## src/rtl/spm_mem_pipe_if.sv

```systemverilog
`default_nettype none
// +--------------------------------------------------------------------------+
// | Module   : spm_mem_pipe_if                                               |
// | Purpose  : Bundles the request, response and SRAM-side signals of        |
// |            spm_mem_pipe into one interface.                              |
// | Modports : slave  - the pipeline (takes requests, drives SRAM, returns   |
// |                     read data)                                           |
// |            master - the environment (upstream requester + SRAM bank)     |
// | Ports    : req_*  request channel (valid/ready, we, addr, wdata, strb)   |
// |            rsp_*  read response channel (valid/ready, rdata)             |
// |            sram_* single-bank SRAM access port                           |
// | Revision : 1.0 - initial release                                         |
// +--------------------------------------------------------------------------+
interface spm_mem_pipe_if #(
   parameter int AddrWidth     = 18,
   parameter int DataWidth     = 64,
   parameter int SramAddrWidth = 10
);
   logic                     req_valid_i;
   logic                     req_ready_o;
   logic                     req_we_i;
   logic [AddrWidth-1:0]     req_addr_i;
   logic [DataWidth-1:0]     req_wdata_i;
   logic [DataWidth/8-1:0]   req_strb_i;
   logic                     rsp_valid_o;
   logic                     rsp_ready_i;
   logic [DataWidth-1:0]     rsp_rdata_o;
   logic                     sram_req_o;
   logic                     sram_we_o;
   logic [SramAddrWidth-1:0] sram_addr_o;
   logic [DataWidth-1:0]     sram_wdata_o;
   logic [DataWidth/8-1:0]   sram_be_o;
   logic [DataWidth-1:0]     sram_rdata_i;

   modport slave (
      input  req_valid_i, req_we_i, req_addr_i, req_wdata_i, req_strb_i,
      input  rsp_ready_i, sram_rdata_i,
      output req_ready_o, rsp_valid_o, rsp_rdata_o,
      output sram_req_o, sram_we_o, sram_addr_o, sram_wdata_o, sram_be_o
   );

   modport master (
      output req_valid_i, req_we_i, req_addr_i, req_wdata_i, req_strb_i,
      output rsp_ready_i, sram_rdata_i,
      input  req_ready_o, rsp_valid_o, rsp_rdata_o,
      input  sram_req_o, sram_we_o, sram_addr_o, sram_wdata_o, sram_be_o
   );
endinterface
`default_nettype wire

```

## src/rtl/spm_mem_pipe.sv

```systemverilog
`default_nettype none
// +--------------------------------------------------------------------------+
// | Module   : spm_mem_pipe                                                  |
// | Purpose  : Scratchpad memory access pipeline. One request-stage register |
// |            feeds a single SRAM bank; reads are credit-limited so that    |
// |            every issued read has a guaranteed slot in the in-order       |
// |            response FIFO.                                                |
// | Ports    : clk_i  clock, rising edge                                     |
// |            rst_i  synchronous active-high reset                          |
// |            bus    spm_mem_pipe_if.slave (request, response, SRAM port)   |
// |            rd_cnt_o / wr_cnt_o / stall_cnt_o  32-bit perf counters       |
// | Config   : SPM_MEM_PIPE_PERF_EN - when defined, the three counters are   |
// |            live saturating counters; otherwise they are tied to zero.    |
// | Revision : 1.0 - initial release                                         |
// +--------------------------------------------------------------------------+
module spm_mem_pipe #(
   parameter int AddrWidth     = 18,
   parameter int DataWidth     = 64,
   parameter int SramAddrWidth = 10,
   parameter int RspFifoDepth  = 2
) (
   input  wire logic        clk_i,
   input  wire logic        rst_i,
   spm_mem_pipe_if.slave    bus,
   output logic [31:0]      rd_cnt_o,
   output logic [31:0]      wr_cnt_o,
   output logic [31:0]      stall_cnt_o
);
   localparam int c_strb_w = DataWidth / 8;
   localparam int c_off_w  = $clog2(c_strb_w);
   localparam int c_cred_w = $clog2(RspFifoDepth + 1);
   localparam int c_ptr_w  = (RspFifoDepth > 1) ? $clog2(RspFifoDepth) : 1;
   localparam logic [c_cred_w-1:0] c_cred_max = c_cred_w'(RspFifoDepth);
   localparam logic [c_ptr_w-1:0]  c_ptr_last = c_ptr_w'(RspFifoDepth - 1);

   generate
      if (RspFifoDepth < 1 || RspFifoDepth > 8) begin : g_bad_depth
         $error("spm_mem_pipe: RspFifoDepth must be in 1..8");
      end
      if (c_off_w + SramAddrWidth > AddrWidth) begin : g_bad_addr
         $error("spm_mem_pipe: SRAM word index does not fit in AddrWidth");
      end
   endgenerate

   // Request stage
   logic                     r_stage_valid;
   logic                     r_stage_we;
   logic [SramAddrWidth-1:0] r_stage_addr;
   logic [DataWidth-1:0]     r_stage_wdata;
   logic [c_strb_w-1:0]      r_stage_strb;

   // Read credits and response FIFO
   logic [c_cred_w-1:0]      r_credits;
   logic                     r_rd_pending;
   logic [DataWidth-1:0]     r_fifo_mem [RspFifoDepth];
   logic [c_ptr_w-1:0]       r_wr_ptr;
   logic [c_ptr_w-1:0]       r_rd_ptr;
   logic [c_cred_w-1:0]      r_fifo_cnt;

   logic w_stage_issue;
   logic w_rd_issue;
   logic w_accept;
   logic w_push;
   logic w_pop;

   // Writes never need a credit; a read waits for one, and because the stage
   // is the only buffer, a waiting read also blocks everything behind it.
   assign w_stage_issue = r_stage_valid && (r_stage_we || (r_credits != '0));
   assign w_rd_issue    = w_stage_issue && !r_stage_we;
   assign w_accept      = bus.req_valid_i && bus.req_ready_o;
   assign w_push        = r_rd_pending;
   assign w_pop         = bus.rsp_valid_o && bus.rsp_ready_i;

   // Ready depends only on registered state, never on req_valid_i.
   assign bus.req_ready_o  = !r_stage_valid || w_stage_issue;

   assign bus.sram_req_o   = w_stage_issue;
   assign bus.sram_we_o    = r_stage_we;
   assign bus.sram_addr_o  = r_stage_addr;
   assign bus.sram_wdata_o = r_stage_wdata;
   assign bus.sram_be_o    = r_stage_strb;

   assign bus.rsp_valid_o  = (r_fifo_cnt != '0);
   assign bus.rsp_rdata_o  = r_fifo_mem[r_rd_ptr];

   always_ff @(posedge clk_i) begin
      if (rst_i) begin
         r_stage_valid <= 1'b0;
      end else if (w_accept) begin
         r_stage_valid <= 1'b1;
      end else if (w_stage_issue) begin
         r_stage_valid <= 1'b0;
      end
   end

   // Payload needs no reset: it is only observed while r_stage_valid is set.
   always_ff @(posedge clk_i) begin
      if (w_accept) begin
         r_stage_we    <= bus.req_we_i;
         r_stage_addr  <= bus.req_addr_i[c_off_w +: SramAddrWidth];
         r_stage_wdata <= bus.req_wdata_i;
         r_stage_strb  <= bus.req_strb_i;
      end
   end

   always_ff @(posedge clk_i) begin
      if (rst_i) begin
         r_credits    <= c_cred_max;
         r_rd_pending <= 1'b0;
      end else begin
         r_rd_pending <= w_rd_issue;
         case ({w_rd_issue, w_pop})
            2'b10:   r_credits <= r_credits - 1'b1;
            2'b01:   r_credits <= r_credits + 1'b1;
            default: r_credits <= r_credits;
         endcase
      end
   end

   // The credit scheme bounds issued-but-unpopped reads to RspFifoDepth, so a
   // push always finds a free entry. Clearing r_rd_pending on reset is what
   // discards SRAM data returned for a read issued just before reset.
   always_ff @(posedge clk_i) begin
      if (rst_i) begin
         r_wr_ptr   <= '0;
         r_rd_ptr   <= '0;
         r_fifo_cnt <= '0;
      end else begin
         if (w_push) begin
            r_wr_ptr <= (r_wr_ptr == c_ptr_last) ? '0 : r_wr_ptr + 1'b1;
         end
         if (w_pop) begin
            r_rd_ptr <= (r_rd_ptr == c_ptr_last) ? '0 : r_rd_ptr + 1'b1;
         end
         case ({w_push, w_pop})
            2'b10:   r_fifo_cnt <= r_fifo_cnt + 1'b1;
            2'b01:   r_fifo_cnt <= r_fifo_cnt - 1'b1;
            default: r_fifo_cnt <= r_fifo_cnt;
         endcase
      end
   end

   always_ff @(posedge clk_i) begin
      if (w_push) begin
         r_fifo_mem[r_wr_ptr] <= bus.sram_rdata_i;
      end
   end

`ifdef SPM_MEM_PIPE_PERF_EN
   logic        w_wr_issue;
   logic        w_stall;
   logic [31:0] r_rd_cnt;
   logic [31:0] r_wr_cnt;
   logic [31:0] r_stall_cnt;

   assign w_wr_issue = w_stage_issue && r_stage_we;
   assign w_stall    = bus.req_valid_i && !bus.req_ready_o;

   always_ff @(posedge clk_i) begin
      if (rst_i) begin
         r_rd_cnt    <= '0;
         r_wr_cnt    <= '0;
         r_stall_cnt <= '0;
      end else begin
         if (w_rd_issue && (r_rd_cnt != 32'hFFFF_FFFF)) begin
            r_rd_cnt <= r_rd_cnt + 32'd1;
         end
         if (w_wr_issue && (r_wr_cnt != 32'hFFFF_FFFF)) begin
            r_wr_cnt <= r_wr_cnt + 32'd1;
         end
         if (w_stall && (r_stall_cnt != 32'hFFFF_FFFF)) begin
            r_stall_cnt <= r_stall_cnt + 32'd1;
         end
      end
   end

   assign rd_cnt_o    = r_rd_cnt;
   assign wr_cnt_o    = r_wr_cnt;
   assign stall_cnt_o = r_stall_cnt;
`else
   assign rd_cnt_o    = '0;
   assign wr_cnt_o    = '0;
   assign stall_cnt_o = '0;
`endif

endmodule
`default_nettype wire

```

## src/flat_wrapper.sv

```systemverilog
// flat-port wrapper written by rule: the top's interface ports become plain ports
module spm_mem_pipe_flat 
#(
   parameter int AddrWidth     = 18,
   parameter int DataWidth     = 64,
   parameter int SramAddrWidth = 10,
   parameter int RspFifoDepth  = 2
)
  (clk_i, rst_i, rd_cnt_o, wr_cnt_o, stall_cnt_o, bus_req_valid_i, bus_req_we_i, bus_req_addr_i, bus_req_wdata_i, bus_req_strb_i, bus_rsp_ready_i, bus_sram_rdata_i, bus_req_ready_o, bus_rsp_valid_o, bus_rsp_rdata_o, bus_sram_req_o, bus_sram_we_o, bus_sram_addr_o, bus_sram_wdata_o, bus_sram_be_o);
  spm_mem_pipe_if #(.AddrWidth(AddrWidth), .DataWidth(DataWidth), .SramAddrWidth(SramAddrWidth)) bus_i ();
  input  wire logic clk_i;
  input  wire logic rst_i;
  output logic [31:0] rd_cnt_o;
  output logic [31:0] wr_cnt_o;
  output logic [31:0] stall_cnt_o;
  input wire logic [$bits(bus_i.req_valid_i)-1:0] bus_req_valid_i;
  input wire logic [$bits(bus_i.req_we_i)-1:0] bus_req_we_i;
  input wire logic [$bits(bus_i.req_addr_i)-1:0] bus_req_addr_i;
  input wire logic [$bits(bus_i.req_wdata_i)-1:0] bus_req_wdata_i;
  input wire logic [$bits(bus_i.req_strb_i)-1:0] bus_req_strb_i;
  input wire logic [$bits(bus_i.rsp_ready_i)-1:0] bus_rsp_ready_i;
  input wire logic [$bits(bus_i.sram_rdata_i)-1:0] bus_sram_rdata_i;
  output wire logic [$bits(bus_i.req_ready_o)-1:0] bus_req_ready_o;
  output wire logic [$bits(bus_i.rsp_valid_o)-1:0] bus_rsp_valid_o;
  output wire logic [$bits(bus_i.rsp_rdata_o)-1:0] bus_rsp_rdata_o;
  output wire logic [$bits(bus_i.sram_req_o)-1:0] bus_sram_req_o;
  output wire logic [$bits(bus_i.sram_we_o)-1:0] bus_sram_we_o;
  output wire logic [$bits(bus_i.sram_addr_o)-1:0] bus_sram_addr_o;
  output wire logic [$bits(bus_i.sram_wdata_o)-1:0] bus_sram_wdata_o;
  output wire logic [$bits(bus_i.sram_be_o)-1:0] bus_sram_be_o;
  assign bus_i.req_valid_i = bus_req_valid_i;
  assign bus_i.req_we_i = bus_req_we_i;
  assign bus_i.req_addr_i = bus_req_addr_i;
  assign bus_i.req_wdata_i = bus_req_wdata_i;
  assign bus_i.req_strb_i = bus_req_strb_i;
  assign bus_i.rsp_ready_i = bus_rsp_ready_i;
  assign bus_i.sram_rdata_i = bus_sram_rdata_i;
  assign bus_req_ready_o = bus_i.req_ready_o;
  assign bus_rsp_valid_o = bus_i.rsp_valid_o;
  assign bus_rsp_rdata_o = bus_i.rsp_rdata_o;
  assign bus_sram_req_o = bus_i.sram_req_o;
  assign bus_sram_we_o = bus_i.sram_we_o;
  assign bus_sram_addr_o = bus_i.sram_addr_o;
  assign bus_sram_wdata_o = bus_i.sram_wdata_o;
  assign bus_sram_be_o = bus_i.sram_be_o;
  spm_mem_pipe #(.AddrWidth(AddrWidth), .DataWidth(DataWidth), .SramAddrWidth(SramAddrWidth), .RspFifoDepth(RspFifoDepth)) u_core (.clk_i(clk_i), .rst_i(rst_i), .bus(bus_i), .rd_cnt_o(rd_cnt_o), .wr_cnt_o(wr_cnt_o), .stall_cnt_o(stall_cnt_o));
endmodule
```

## config.mk

```make
export PLATFORM = ihp-sg13g2
export DESIGN_NAME = spm_mem_pipe_flat
export DESIGN_NICKNAME = d
export VERILOG_FILES = /design/src/rtl/spm_mem_pipe_if.sv /design/src/rtl/spm_mem_pipe.sv /design/src/flat_wrapper.sv
export SDC_FILE = /design/constraint.sdc
export NUM_CORES = 1
export LEC_CHECK = 0
export ABC_AREA = 1
export ABC_CLOCK_PERIOD_IN_PS = 3100
export BUFFER_PORTS_ARGS = -buffer_cell sg13g2_buf_2
export CAP_MARGIN = 20
export CORE_MARGIN = 25
export CORE_UTILIZATION = 54
export DETAILED_ROUTE_END_ITERATION = 16
export GPL_TIMING_DRIVEN = 0
export PLACE_DENSITY = 0.91
export RECOVER_POWER = 100
export SETUP_SLACK_MARGIN = 0.3
export SYNTH_ARGS = -nofsm -noshare
export SYNTH_HDL_FRONTEND = slang
export SYNTH_SLANG_ARGS = --single-unit
export TNS_END_PERCENT = 1
```

## constraint.sdc

```tcl
create_clock -name clk_i -period 3.1 [get_ports clk_i]
set_clock_uncertainty 0.05 [all_clocks]
set_input_delay 0.775 -clock clk_i [delete_from_list [all_inputs] [get_ports clk_i]]
set_output_delay 0.775 -clock clk_i [all_outputs]
set_load 0.01 [all_outputs]
```

## ihp-sg13g2_excerpts/config.mk

```make
# Some lines of ihp-sg13g2/config.mk
# The design's config.mk overrides what is set with ?=.
export DONT_USE_CELLS += \
sg13g2_lgcp_1 \
sg13g2_sighold \
sg13g2_slgcp_1 \
sg13g2_dfrbp_2
export IO_PLACER_V ?= Metal2
export IO_PLACER_H ?= Metal3
export MIN_ROUTING_LAYER    ?= Metal2
export MAX_ROUTING_LAYER    ?= Metal5
```

## ihp-sg13g2_excerpts/tech.lef

```lef
# Some lines of ihp-sg13g2/lef/sg13g2_tech.lef
LAYER Metal2
  TYPE ROUTING ;
  DIRECTION VERTICAL ;
  PITCH 0.48 ;
  WIDTH 0.20 ;
END Metal2
LAYER Metal3
  TYPE ROUTING ;
  DIRECTION HORIZONTAL ;
  PITCH 0.42 ;
  WIDTH 0.20 ;
END Metal3
LAYER Metal4
  TYPE ROUTING ;
  DIRECTION VERTICAL ;
  PITCH 0.48 ;
  WIDTH 0.20 ;
END Metal4
LAYER Metal5
  TYPE ROUTING ;
  DIRECTION HORIZONTAL ;
  PITCH 0.42 ;
  WIDTH 0.20 ;
END Metal5
# Some lines of ihp-sg13g2/lef/sg13g2_stdcell.lef
SITE CoreSite
  CLASS CORE ;
  SIZE 0.48 BY 3.78 ;
END CoreSite
```

## ihp-sg13g2_excerpts/setRC.tcl

```tcl
# Some lines of ihp-sg13g2/setRC.tcl
# Resistance in kohm and capacitance in pF, per um of wire. Final timing uses extracted values instead.
set_layer_rc -layer Metal2 -resistance 2.53519E-03 -capacitance 1.69121E-04
set_layer_rc -layer Metal3 -resistance 1.54329E-03 -capacitance 1.82832E-04
set_layer_rc -layer Metal4 -resistance 6.31424E-04 -capacitance 1.66454E-04
set_layer_rc -layer Metal5 -resistance 6.84051E-04 -capacitance 8.57431E-05
set_wire_rc -signal -resistance 2.07259E-03 -capacitance 1.73072E-04
set_wire_rc -clock -resistance 2.48603E-03 -capacitance 1.44812E-04
```

## ihp-sg13g2_excerpts/cells.lib

```liberty
/* Excerpt of the cell library that the flow read, with its values unchanged. It holds, for a
   selection of cell families, the type with the most total area after synthesis of run 1. Some
   cells of the worst setup path after layout of run 1 are included. Some of that path's arcs have
   their delay table, with only the index points near the path's slews and loads. Where several
   tables fit an arc's edges, the slowest sets its delay; tables that set no delay on this path are
   left out. The other tables are samples, cut to their first index points. Other cells, attributes
   and tables are omitted. */
/* ihp-sg13g2/lib/sg13g2_stdcell_typ_1p20V_25C.lib */
library (sg13g2_stdcell_typ_1p20V_25C) {
  delay_model : table_lookup;
  capacitive_load_unit (1,pf);
  leakage_power_unit : "1pW";
  time_unit : "1ns";
  voltage_unit : "1V";
  input_threshold_pct_fall : 50;
  input_threshold_pct_rise : 50;
  nom_temperature : 25;
  nom_voltage : 1.2;
  output_threshold_pct_fall : 50;
  output_threshold_pct_rise : 50;
  slew_lower_threshold_pct_fall : 20;
  slew_lower_threshold_pct_rise : 20;
  slew_upper_threshold_pct_fall : 80;
  slew_upper_threshold_pct_rise : 80;
  operating_conditions (sg13g2_stdcell_typ_1p20V_25C) {
    process : 1;
    temperature : 25;
    voltage : 1.2;
  }
  lu_table_template (TIMING_DELAY_7x7ds1) {
    variable_1 : input_net_transition;
    variable_2 : total_output_net_capacitance;
  }
  power_lut_template (passive_POWER_7x1ds1) {
    variable_1 : input_transition_time;
  }
  cell (sg13g2_buf_1) {
    area : 7.2576;
    pin (X) {
      direction : "output";
      function : "A";
      max_capacitance : 0.3;
      timing () {
        related_pin : "A";
        timing_sense : positive_unate;
        timing_type : combinational;
        cell_rise (TIMING_DELAY_7x7ds1) {
          index_1 ("0.0186, 0.0966, 0.174, 0.3294");
          index_2 ("0.001, 0.0234, 0.039, 0.0648, 0.108");
          values ( \
            "0.0497009, 0.115315, 0.158891, 0.230819, 0.350969", \
            "0.0829743, 0.149228, 0.192875, 0.26469, 0.385024", \
            "0.103788, 0.170779, 0.214343, 0.286279, 0.406452", \
            "0.132908, 0.202704, 0.246186, 0.317797, 0.437829" \
          );
        }
        cell_fall (TIMING_DELAY_7x7ds1) {
          index_1 ("0.0186, 0.0966");
          index_2 ("0.001, 0.0234, 0.039");
          values ( \
            "0.0526983, 0.107891, 0.142774", \
            "0.0854813, 0.142136, 0.177085" \
          );
        }
      }
    }
    pin (A) {
      direction : "input";
      capacitance : 0.00226339;
    }
  }
  cell (sg13g2_dfrbpq_1) {
    area : 48.9888;
    cell_leakage_power : 510.516;
    pin (Q) {
      direction : "output";
      function : "IQ";
      max_capacitance : 0.3;
      timing () {
        related_pin : "CLK";
        timing_sense : non_unate;
        timing_type : rising_edge;
        cell_rise (TIMING_DELAY_7x7ds1) {
          index_1 ("0.0186, 0.0966, 0.174");
          index_2 ("0.001, 0.0234, 0.039");
          values ( \
            "0.156312, 0.221556, 0.264872", \
            "0.193883, 0.259702, 0.303134", \
            "0.219552, 0.28525, 0.328671" \
          );
        }
      }
    }
    pin (CLK) {
      direction : "input";
      capacitance : 0.00276968;
      internal_power () {
        rise_power (passive_POWER_7x1ds1) {
          index_1 ("0.0186, 0.0966");
          values ( \
            "0.0110468, 0.0106605" \
          );
        }
      }
    }
    pin (D) {
      direction : "input";
      capacitance : 0.00141962;
    }
    pin (RESET_B) {
      direction : "input";
      capacitance : 0.00508666;
    }
    ff (IQ,IQN) {
      clear : "RESET_B'";
      clocked_on : "CLK";
      next_state : "D";
    }
  }
  cell (sg13g2_mux2_1) {
    area : 18.144;
    cell_leakage_power : 246.339;
    pin (X) {
      direction : "output";
      function : "(!S*A0)+(S*A1)";
      max_capacitance : 0.3;
      timing () {
        related_pin : "S";
        timing_sense : negative_unate;
        timing_type : combinational;
        when : "(A0 * !A1)";
        cell_fall (TIMING_DELAY_7x7ds1) {
          index_1 ("0.174, 0.3294");
          index_2 ("0.001, 0.0234, 0.039");
          values ( \
            "0.193266, 0.259153, 0.295551", \
            "0.223782, 0.289763, 0.326061" \
          );
        }
      }
    }
    pin (A0) {
      direction : "input";
      capacitance : 0.00278055;
    }
    pin (A1) {
      direction : "input";
      capacitance : 0.00288461;
    }
    pin (S) {
      direction : "input";
      capacitance : 0.00505031;
    }
  }
  cell (sg13g2_nand2_1) {
    area : 7.2576;
    cell_leakage_power : 81.2456;
    pin (Y) {
      direction : "output";
      function : "!(A*B)";
      max_capacitance : 0.3;
    }
    pin (A) {
      direction : "input";
      capacitance : 0.00288593;
    }
    pin (B) {
      direction : "input";
      capacitance : 0.00297812;
    }
  }
  cell (sg13g2_o21ai_1) {
    area : 9.072;
    cell_leakage_power : 126.64;
    pin (Y) {
      direction : "output";
      function : "!((A1+A2)*B1)";
      max_capacitance : 0.3;
    }
    pin (A1) {
      direction : "input";
      capacitance : 0.00337155;
    }
    pin (A2) {
      direction : "input";
      capacitance : 0.0033406;
    }
    pin (B1) {
      direction : "input";
      capacitance : 0.00320963;
    }
  }
}
```

* Use of the excerpt's cells after synthesis of run 1
** Cells by type
- dfrbpq_1 :: count 220, area of all instances 10777.5 µm²
- mux2_1 :: count 141, area of all instances 2558.3 µm²
- o21ai_1 :: count 130, area of all instances 1179.4 µm²
- nand2_1 :: count 143, area of all instances 1037.8 µm²
- buf_1 :: count 129, area of all instances 936.2 µm²
- other types (17) :: count 119, area of all instances 1150.3 µm²
- all cells :: count 882, area of all instances 17639.6 µm²

* Worst setup path after layout of run 1, arc by arc
With extracted wires. A load is pins plus wire; the timer also models wire resistance, so a delay can differ from the table's value at that load.
** Start of the path
- Kind :: register to output
- Launch clock arrival :: 0.2917 ns
** Arc by arc
- dfrbpq_1 :: arc CLK to Q, transitions rise to rise, input wire delay 0.0000 ns, input transition 0.0254 ns, fanout 1, output load 0.0028 pF, arc delay 0.1649 ns
- buf_1 :: arc A to X, transitions rise to rise, input wire delay 0.0000 ns, input transition 0.0236 ns, fanout 3, output load 0.0253 pF, arc delay 0.1226 ns
- buf_1 :: arc A to X, transitions rise to rise, input wire delay 0.0002 ns, input transition 0.1092 ns, fanout 8, output load 0.0670 pF, arc delay 0.2736 ns
- buf_1 :: arc A to X, transitions rise to rise, input wire delay 0.0007 ns, input transition 0.2766 ns, fanout 3, output load 0.0208 pF, arc delay 0.1837 ns
- buf_1 :: arc A to X, transitions rise to rise, input wire delay 0.0002 ns, input transition 0.0951 ns, fanout 8, output load 0.0713 pF, arc delay 0.2803 ns
- mux2_1 :: arc S to X, transitions rise to fall, input wire delay 0.0028 ns, input transition 0.2942 ns, fanout 1, output load 0.0044 pF, arc delay 0.2270 ns
- buf_1 :: arc A to X, transitions fall to fall, input wire delay 0.0001 ns, input transition 0.0387 ns, fanout 1, output load 0.0279 pF, arc delay 0.1263 ns
** At the end point
- Arrival time :: 1.6750 ns
- Required time :: 2.2750 ns
- Setup slack :: 0.6000 ns

==> results of run 1 <==
==> where the power goes <==
group | internal [mW] | switching, mW | total [mW]
combinational | 0.510 | 0.597 | 1.11
sequential | 4.39 | 0.172 | 4.57
clock | 1.43 | 0.777 | 2.20
==> worst min-delay path: cells and delay by family, from the launching register on <==
family	cells	cell delay (ns)
flip-flops	1	0.17
AND/OR/NAND/NOR	1	0.04
AO/OA/AOI/OAI	1	0.04
==> cell type report <==
| type | count | area (µm²) | share of cell area, % |
|---|---|---|---|
| multi-input cells | 445 | 5110 | 21.3 |
| repair buffers | 344 | 2770 | 11.5 |
| clock buffers | 33 | 1390 | 5.79 |
| flip-flops and latches | 220 | 10800 | 44.9 |
| clock inverters | 1 | 10.9 | 0.0454 |
| inverters | 73 | 397 | 1.66 |
| plain buffers | 142 | 1230 | 5.13 |
| tie cells | 316 | 2290 | 9.56 |
==> flip-flops by register name, summed over array words and instances, names as in the netlist, named ones only <==
name                     count
u_core.r_stage_valid         1
u_core.bus.sram_we_o         1
u_core.bus.sram_be_o         8
u_core.bus.sram_addr_o      10
u_core.r_fifo_mem          128
u_core.r_rd_pending          1
u_core.r_credits             2
u_core.bus.sram_wdata_o     64
u_core.r_rd_ptr              1
u_core.r_wr_ptr              1
u_core.r_fifo_cnt            2
==> worst paths after layout <==
check | slack, ns | from | to | cells past startpoint
hold / removal | 0.24 | u_core.r_fifo_mem[1][29] | u_core.r_fifo_mem[1][29] | 2
setup / recovery | 0.60 | register | bus_rsp_rdata_o[54] | 6
setup reg to reg | 0.66 | u_core.r_credits[1] | u_core.bus.sram_wdata_o[16] | 9
hold reg to reg | 0.24 | u_core.r_fifo_mem[1][29] | u_core.r_fifo_mem[1][29] | 2
==> layout by cell type, fill, tap and decap left out, drive strengths merged <==
| cell type | netlist | layout |
|---|---|---|
| buf | 142 | 518 |
| dfrbpq | 220 | 220 |
| tiehi | 1 | 220 |
| mux2 | 146 | 146 |
| nand2 | 144 | 144 |
| o21ai | 130 | 130 |
| tielo | 1 | 96 |
| inv | 73 | 74 |
| nor2 | 8 | 8 |
| a21oi | 6 | 6 |
| nand3 | 5 | 5 |
| xnor2 | 3 | 3 |
| dlygate4sd3 | 0 | 1 |
| nor3 | 1 | 1 |
| nor2b | 1 | 1 |
| nand2b | 1 | 1 |
==> logic make-up (layout without fill, tap and decap cells) <==
logic type / after synthesis / after routing / synth area share, %
muxes: 146 / 146 / 15.1
buffers and inverters: 215 / 593 / 9.80
and+or+nand+nor: 160 / 160 / 6.71
AOI/OAI and AO/OA: 136 / 136 / 6.99
DFF: 220 / 220 / 61.1
other: 2 / 316 / 0.0823
xor gates and xnor gates: 3 / 3 / 0.247
==> synthesized netlist by cell type <==
cell      instances
a21oi_1           6
buf_1           129
buf_16            6
buf_2             3
buf_8             4
dfrbpq_1        220
inv_1            72
inv_2             1
mux2_1          141
mux2_2            5
nand2_1         143
nand2_2           1
nand2b_1          1
nand3_1           5
nor2_1            7
nor2_2            1
nor2b_1           1
nor3_1            1
o21ai_1         130
tiehi             1
tielo             1
xnor2_1           3
==> per-stage QoR <==
step	instances	setup slack, ns
global placement	1496	1.23
floorplan	1196	1.57
global route	1574	0.414
CTS	1574	0.563
detailed placement	1540	0.828
finish	1574	0.600
==> layer usage <==
layer   vias up  wire (µm)  share of wire (%)
Metal1     4041          -                  -
Metal2     3592      24900                 53
Metal3      189      20100                 43
Metal4        0       1730                3.7
Metal5        -          0                  0
==> flow_summary.json, run 1 <==
{
  "outcome": "completed",
  "taps": 0,
  "finalWirelength_um": 46700,
  "slowest_stage": "buf_1",
  "cp-end-kind": "output port",
  "cts_setup_buffers": 0,
  "crit_chain": "buf_1, buf_1, buf_1, buf_1, mux2_1, buf_1",
  "syn_area_per_cell_um2": 20.0,
  "ctsHoldBuffers": 0,
  "drive_gt1_share_pct": 12.3,
  "maxCapViolations": 0,
  "coreArea_um2": 32000,
  "grt_pass1_wl_um": 68000,
  "hold_viol_final": 0,
  "cts_buffer_depth": 3,
  "wire_per_inst_um": 29.7,
  "yosysSeqAreaShare_pct": 61.1,
  "overflow": 0,
  "netlist_area_um2": 17600,
  "critPathLaunchType": "register",
  "yosys.area.top_type_share_pct": 61.1,
  "drv_fanout": 0,
  "cts_sinks": 220,
  "gp_congestion": 0.620,
  "rows": 47,
  "synth.distinct_cells": 22,
  "grt_use_metal2_pct": 28.5,
  "power.total_mw": 7.88,
  "fp.dieH_um": 231,
  "synth_area_leaders": "dfrbpq_1, mux2_1, o21ai_1, nand2_1, buf_1",
  "antenna_cells": 0,
  "maxSlewHeadroom_pct": 79.9,
  "dpl_cell_area_um2": 23000,
  "power.density_nw_per_um2": 328,
  "grt_max_degree": 9,
  "route.detailed.drc": 0,
  "n_fill_cell": 1328,
  "grt_use_metal4_pct": 0.660,
  "hold_path_class": "register to register",
  "vdd_drop_max_mv": 5.89,
  "cts_buffers": 33,
  "die-area_um2": 53200,
  "setup_violations": 0,
  "vias": 7822,
  "utilization_pct": 75.0,
  "path_clk_slew_ns": 0.03,
  "rsz0062_at_grt": "no",
  "synth_top_cell_by_area": "dfrbpq_1",
  "start_util_pct": 55.2,
  "netlist_instances": 882,
  "synth_seq_cells": 220,
  "layout_worst_path_cycle_share_pct": 80.6,
  "worstSkewPairLatency_ns": 0.30,
  "dr.first_iter.drc_count": 506,
  "slew_violations": 0,
  "detail-route-antenna-nets": 0,
  "cp.buffers_inverters": 5,
  "fmax_ghz": 0.400,
  "antenna_found_initial": 0,
  "die_w_um": 231,
  "cts-root-buf": "buf_8",
  "yosys_warnings": 1,
  "critPathKind": "register to output port",
  "busiest_layer": "Metal2",
  "port_buffers": 300,
  "fin_setup_tns_ns": 0,
  "slowest_delay_ns": 0.28,
  "final_nets": 1734,
  "worst_slew_pin_slew_ns": 0.505,
  "fin_hold_ws_ns": 0.237,
  "cp_max_fo": 8,
  "drt_pre_antenna_iters": 5,
  "crit_family": "buffers and inverters",
  "h-tree-depth": 2,
  "grt_pass1_vias": 8454,
  "areaGrowthSynthToFinish_pct": 35.9,
  "cts_tree": "built",
  "grtUsageTotal_pct": 11.4,
  "cp_common_cell": "buf_1",
  "viasPerCell": 4.97,
  "min_period_ns": 2.50,
  "fin_area_um2": 24000,
  "use_metal3_pct": 17.5,
  "cts_resized": 0,
  "pin_count": 405,
  "worstPathRequired_ns": 2.27,
  "p_leak_nw": 682,
  "cp.arrival_ns": 1.68,
  "hpwl_um": 38200
}
No activity file was read; power rests on OpenSTA's default activity.
==> inputs of run 2 (changes only) <==
--- a/config.mk
+++ b/config.mk
@@ -6,14 +6,14 @@
 export NUM_CORES = 1
 export LEC_CHECK = 0
 export ABC_AREA = 1
-export ABC_CLOCK_PERIOD_IN_PS = 3100
+export ABC_CLOCK_PERIOD_IN_PS = 2200
 export BUFFER_PORTS_ARGS = -buffer_cell sg13g2_buf_2
 export CAP_MARGIN = 20
 export CORE_MARGIN = 25
-export CORE_UTILIZATION = 54
+export CORE_UTILIZATION = 45
 export DETAILED_ROUTE_END_ITERATION = 16
 export GPL_TIMING_DRIVEN = 0
-export PLACE_DENSITY = 0.91
+export PLACE_DENSITY = 0.81
 export RECOVER_POWER = 100
 export SETUP_SLACK_MARGIN = 0.3
 export SYNTH_ARGS = -nofsm -noshare
==> constraint.sdc (replaced) <==
create_clock -name clk_i -period 2.2 [get_ports clk_i]
set_clock_uncertainty 0.05 [all_clocks]
set_input_delay 0.55 -clock clk_i [delete_from_list [all_inputs] [get_ports clk_i]]
set_output_delay 0.55 -clock clk_i [all_outputs]
set_load 0.01 [all_outputs]
==> run 2 against run 1 <==
  * Clock-buffer cell count did not move
  * Critical path depth did not move
  * Die area rose by 16%
  * Sequential share of layout area grew 0.13 points
  * Power rose by 40%
  * Register-to-register slack lost 0.32 ns
  * Clock power is 41% higher
  * Hold slack worse by 0.00083 ns
  * Largest power group unchanged
  * Wire length decreased by 7.3%
  * Highest routed layer unchanged
  * Via count shrank 6.4%
==> flow_summary.json, run 2 (same netlist as run 1, synthesis figures left out) <==
{
  "worstHoldStart": "u_core.r_rd_ptr",
  "antenna_cells": 0,
  "viasPerCell": 4.65,
  "outcome": "completed",
  "taps": 0,
  "finalNonFillerCells": 1574,
  "dpl_cell_area_um2": 23000,
  "grt_max_degree": 9,
  "slowest_delay_ns": 0.17,
  "coreArea_um2": 38000,
  "drive_gt1_share_pct": 13.2,
  "vias": 7321,
  "route.detailed.drc": 0,
  "finalWirelength_um": 43300,
  "start_util_pct": 46.4,
  "rsz0062_at_grt": "yes",
  "die_w_um": 248,
  "layout_commonest_cell": "buf_1",
  "cts_buffers": 33,
  "fin_setup_tns_ns": 0,
  "cp-end-kind": "output port",
  "die-area_um2": 61500,
  "cts_tree": "built",
  "gp_congestion": 0.628,
  "slew_violations": 0,
  "critPathKind": "register to output port",
  "drt_pre_antenna_iters": 4,
  "vdd_drop_max_mv": 5.88,
  "use_metal3_pct": 15.3,
  "dr.first_iter.drc_count": 271,
  "critPathLaunchType": "register",
  "fmax_ghz": 0.514,
  "grtUsageTotal_pct": 9.04,
  "detail-route-antenna-nets": 0,
  "layout_worst_path_cycle_share_pct": 88.4,
  "timing.rr.start": "u_core.r_credits[0]",
  "cp_common_cell": "buf_1",
  "grt_use_metal4_pct": 0.224,
  "antenna_found_initial": 0,
  "cp.arrival_ns": 1.34,
  "wire_per_inst_um": 27.5,
  "fp.dieH_um": 248,
  "dpl.cell_count": 1540,
  "setup_violations": 0,
  "path_clk_slew_ns": 0.03,
  "cts_setup_buffers": 0,
  "crit_chain": "buf_1, buf_8, buf_1, buf_4, mux2_1, buf_1",
  "cts_buffer_depth": 3,
  "top_register": "u_core.r_fifo_mem",
  "port_buffers": 300,
  "hold_path_class": "register to register",
  "hold_viol_final": 0,
  "mostFrequentLayoutCells": "buf_1, dfrbpq_1, tiehi",
  "areaGrowthSynthToFinish_pct": 35.5,
  "utilization_pct": 62.9,
  "overflow": 0,
  "cp_max_fo": 8,
  "p_leak_nw": 1030,
  "drv_fanout": 0,
  "worstPathRequired_ns": 1.60,
  "maxCapViolations": 0,
  "min_period_ns": 1.94,
  "power.density_nw_per_um2": 462,
  "h-tree-depth": 2,
  "cts-root-buf": "buf_8",
  "worstSkewPairLatency_ns": 0.30,
  "grt_use_metal2_pct": 21.2,
  "final_nets": 1734,
  "busiest_layer": "Metal2",
  "largest_reg_flops": 128,
  "maxSlewHeadroom_pct": 89.5,
  "grt_pass1_vias": 8025,
  "rows": 51,
  "grt_pass1_wl_um": 62100,
  "fin_area_um2": 23900,
  "cts_sinks": 220,
  "hpwl_um": 36600,
  "ctsHoldBuffers": 0,
  "worst_slew_pin_slew_ns": 0.264,
  "slowest_stage": "buf_4",
  "pin_count": 405
}
-- run 2: layer usage --
metal,wire length [µm],vias to the layer above
Metal1,-,4041
Metal2,22500,3197
Metal3,20200,83
Metal5,0,-
Metal4,596,0
-- run 2: power breakdown --
part / internal [mW] / switching (mW) / total [mW]
sequential: 6.19 / 0.225 / 6.42
combinational: 0.719 / 0.804 / 1.52
clock: 2.01 / 1.10 / 3.10
total: 8.92 / 2.12 / 11.0
-- run 2: worst paths after layout --
path | slack (ns) | cells past startpoint | to
worst max register to register | 0.34 | 9 | u_core.bus.sram_wdata_o[14]
worst max-delay path | 0.26 | 6 | bus_rsp_rdata_o[23]
worst min register to register | 0.24 | 1 | u_core.r_rd_ptr
worst min-delay path | 0.24 | 1 | u_core.r_rd_ptr
-- run 2: cell type report --
cell class,instances,area [µm²]
Buffer,142,1080
Clock buffer,33,1390
Clock inverter,1,10.9
Fill cell,1992,14100
Inverter,73,397
Multi-Input combinational cell,445,5110
Sequential cell,220,10800
Tie cell,316,2290
Timing Repair Buffer,344,2850
-- run 2: timing repair --
item                                    CTS  global route
resized for setup                        14             4
endpoints found under the setup margin   65            82
cloned                                    0             0
-- run 2: through the flow --
| stage | power [mW] | hold slack, ns | setup WS, ns |
|---|---|---|---|
| final | 11.0 | 0.236 | 0.255 |
| after global routing | 11.5 | 0.251 | 0.132 |
| after CTS | 11.2 | 0.240 | 0.234 |
| after detailed placement | 8.09 | 0.231 | 0.172 |
| after global placement | 8.01 | 0.225 | 0.530 |
| after floorplan | 7.30 | 0.213 | 0.892 |
-- run 2: critical path, delay by kind of cell (launching register included) --
kind	cells	cell delay (ns)
multiplexers	1	0.17
buffers and inverters	5	0.71
flip-flops	1	0.16
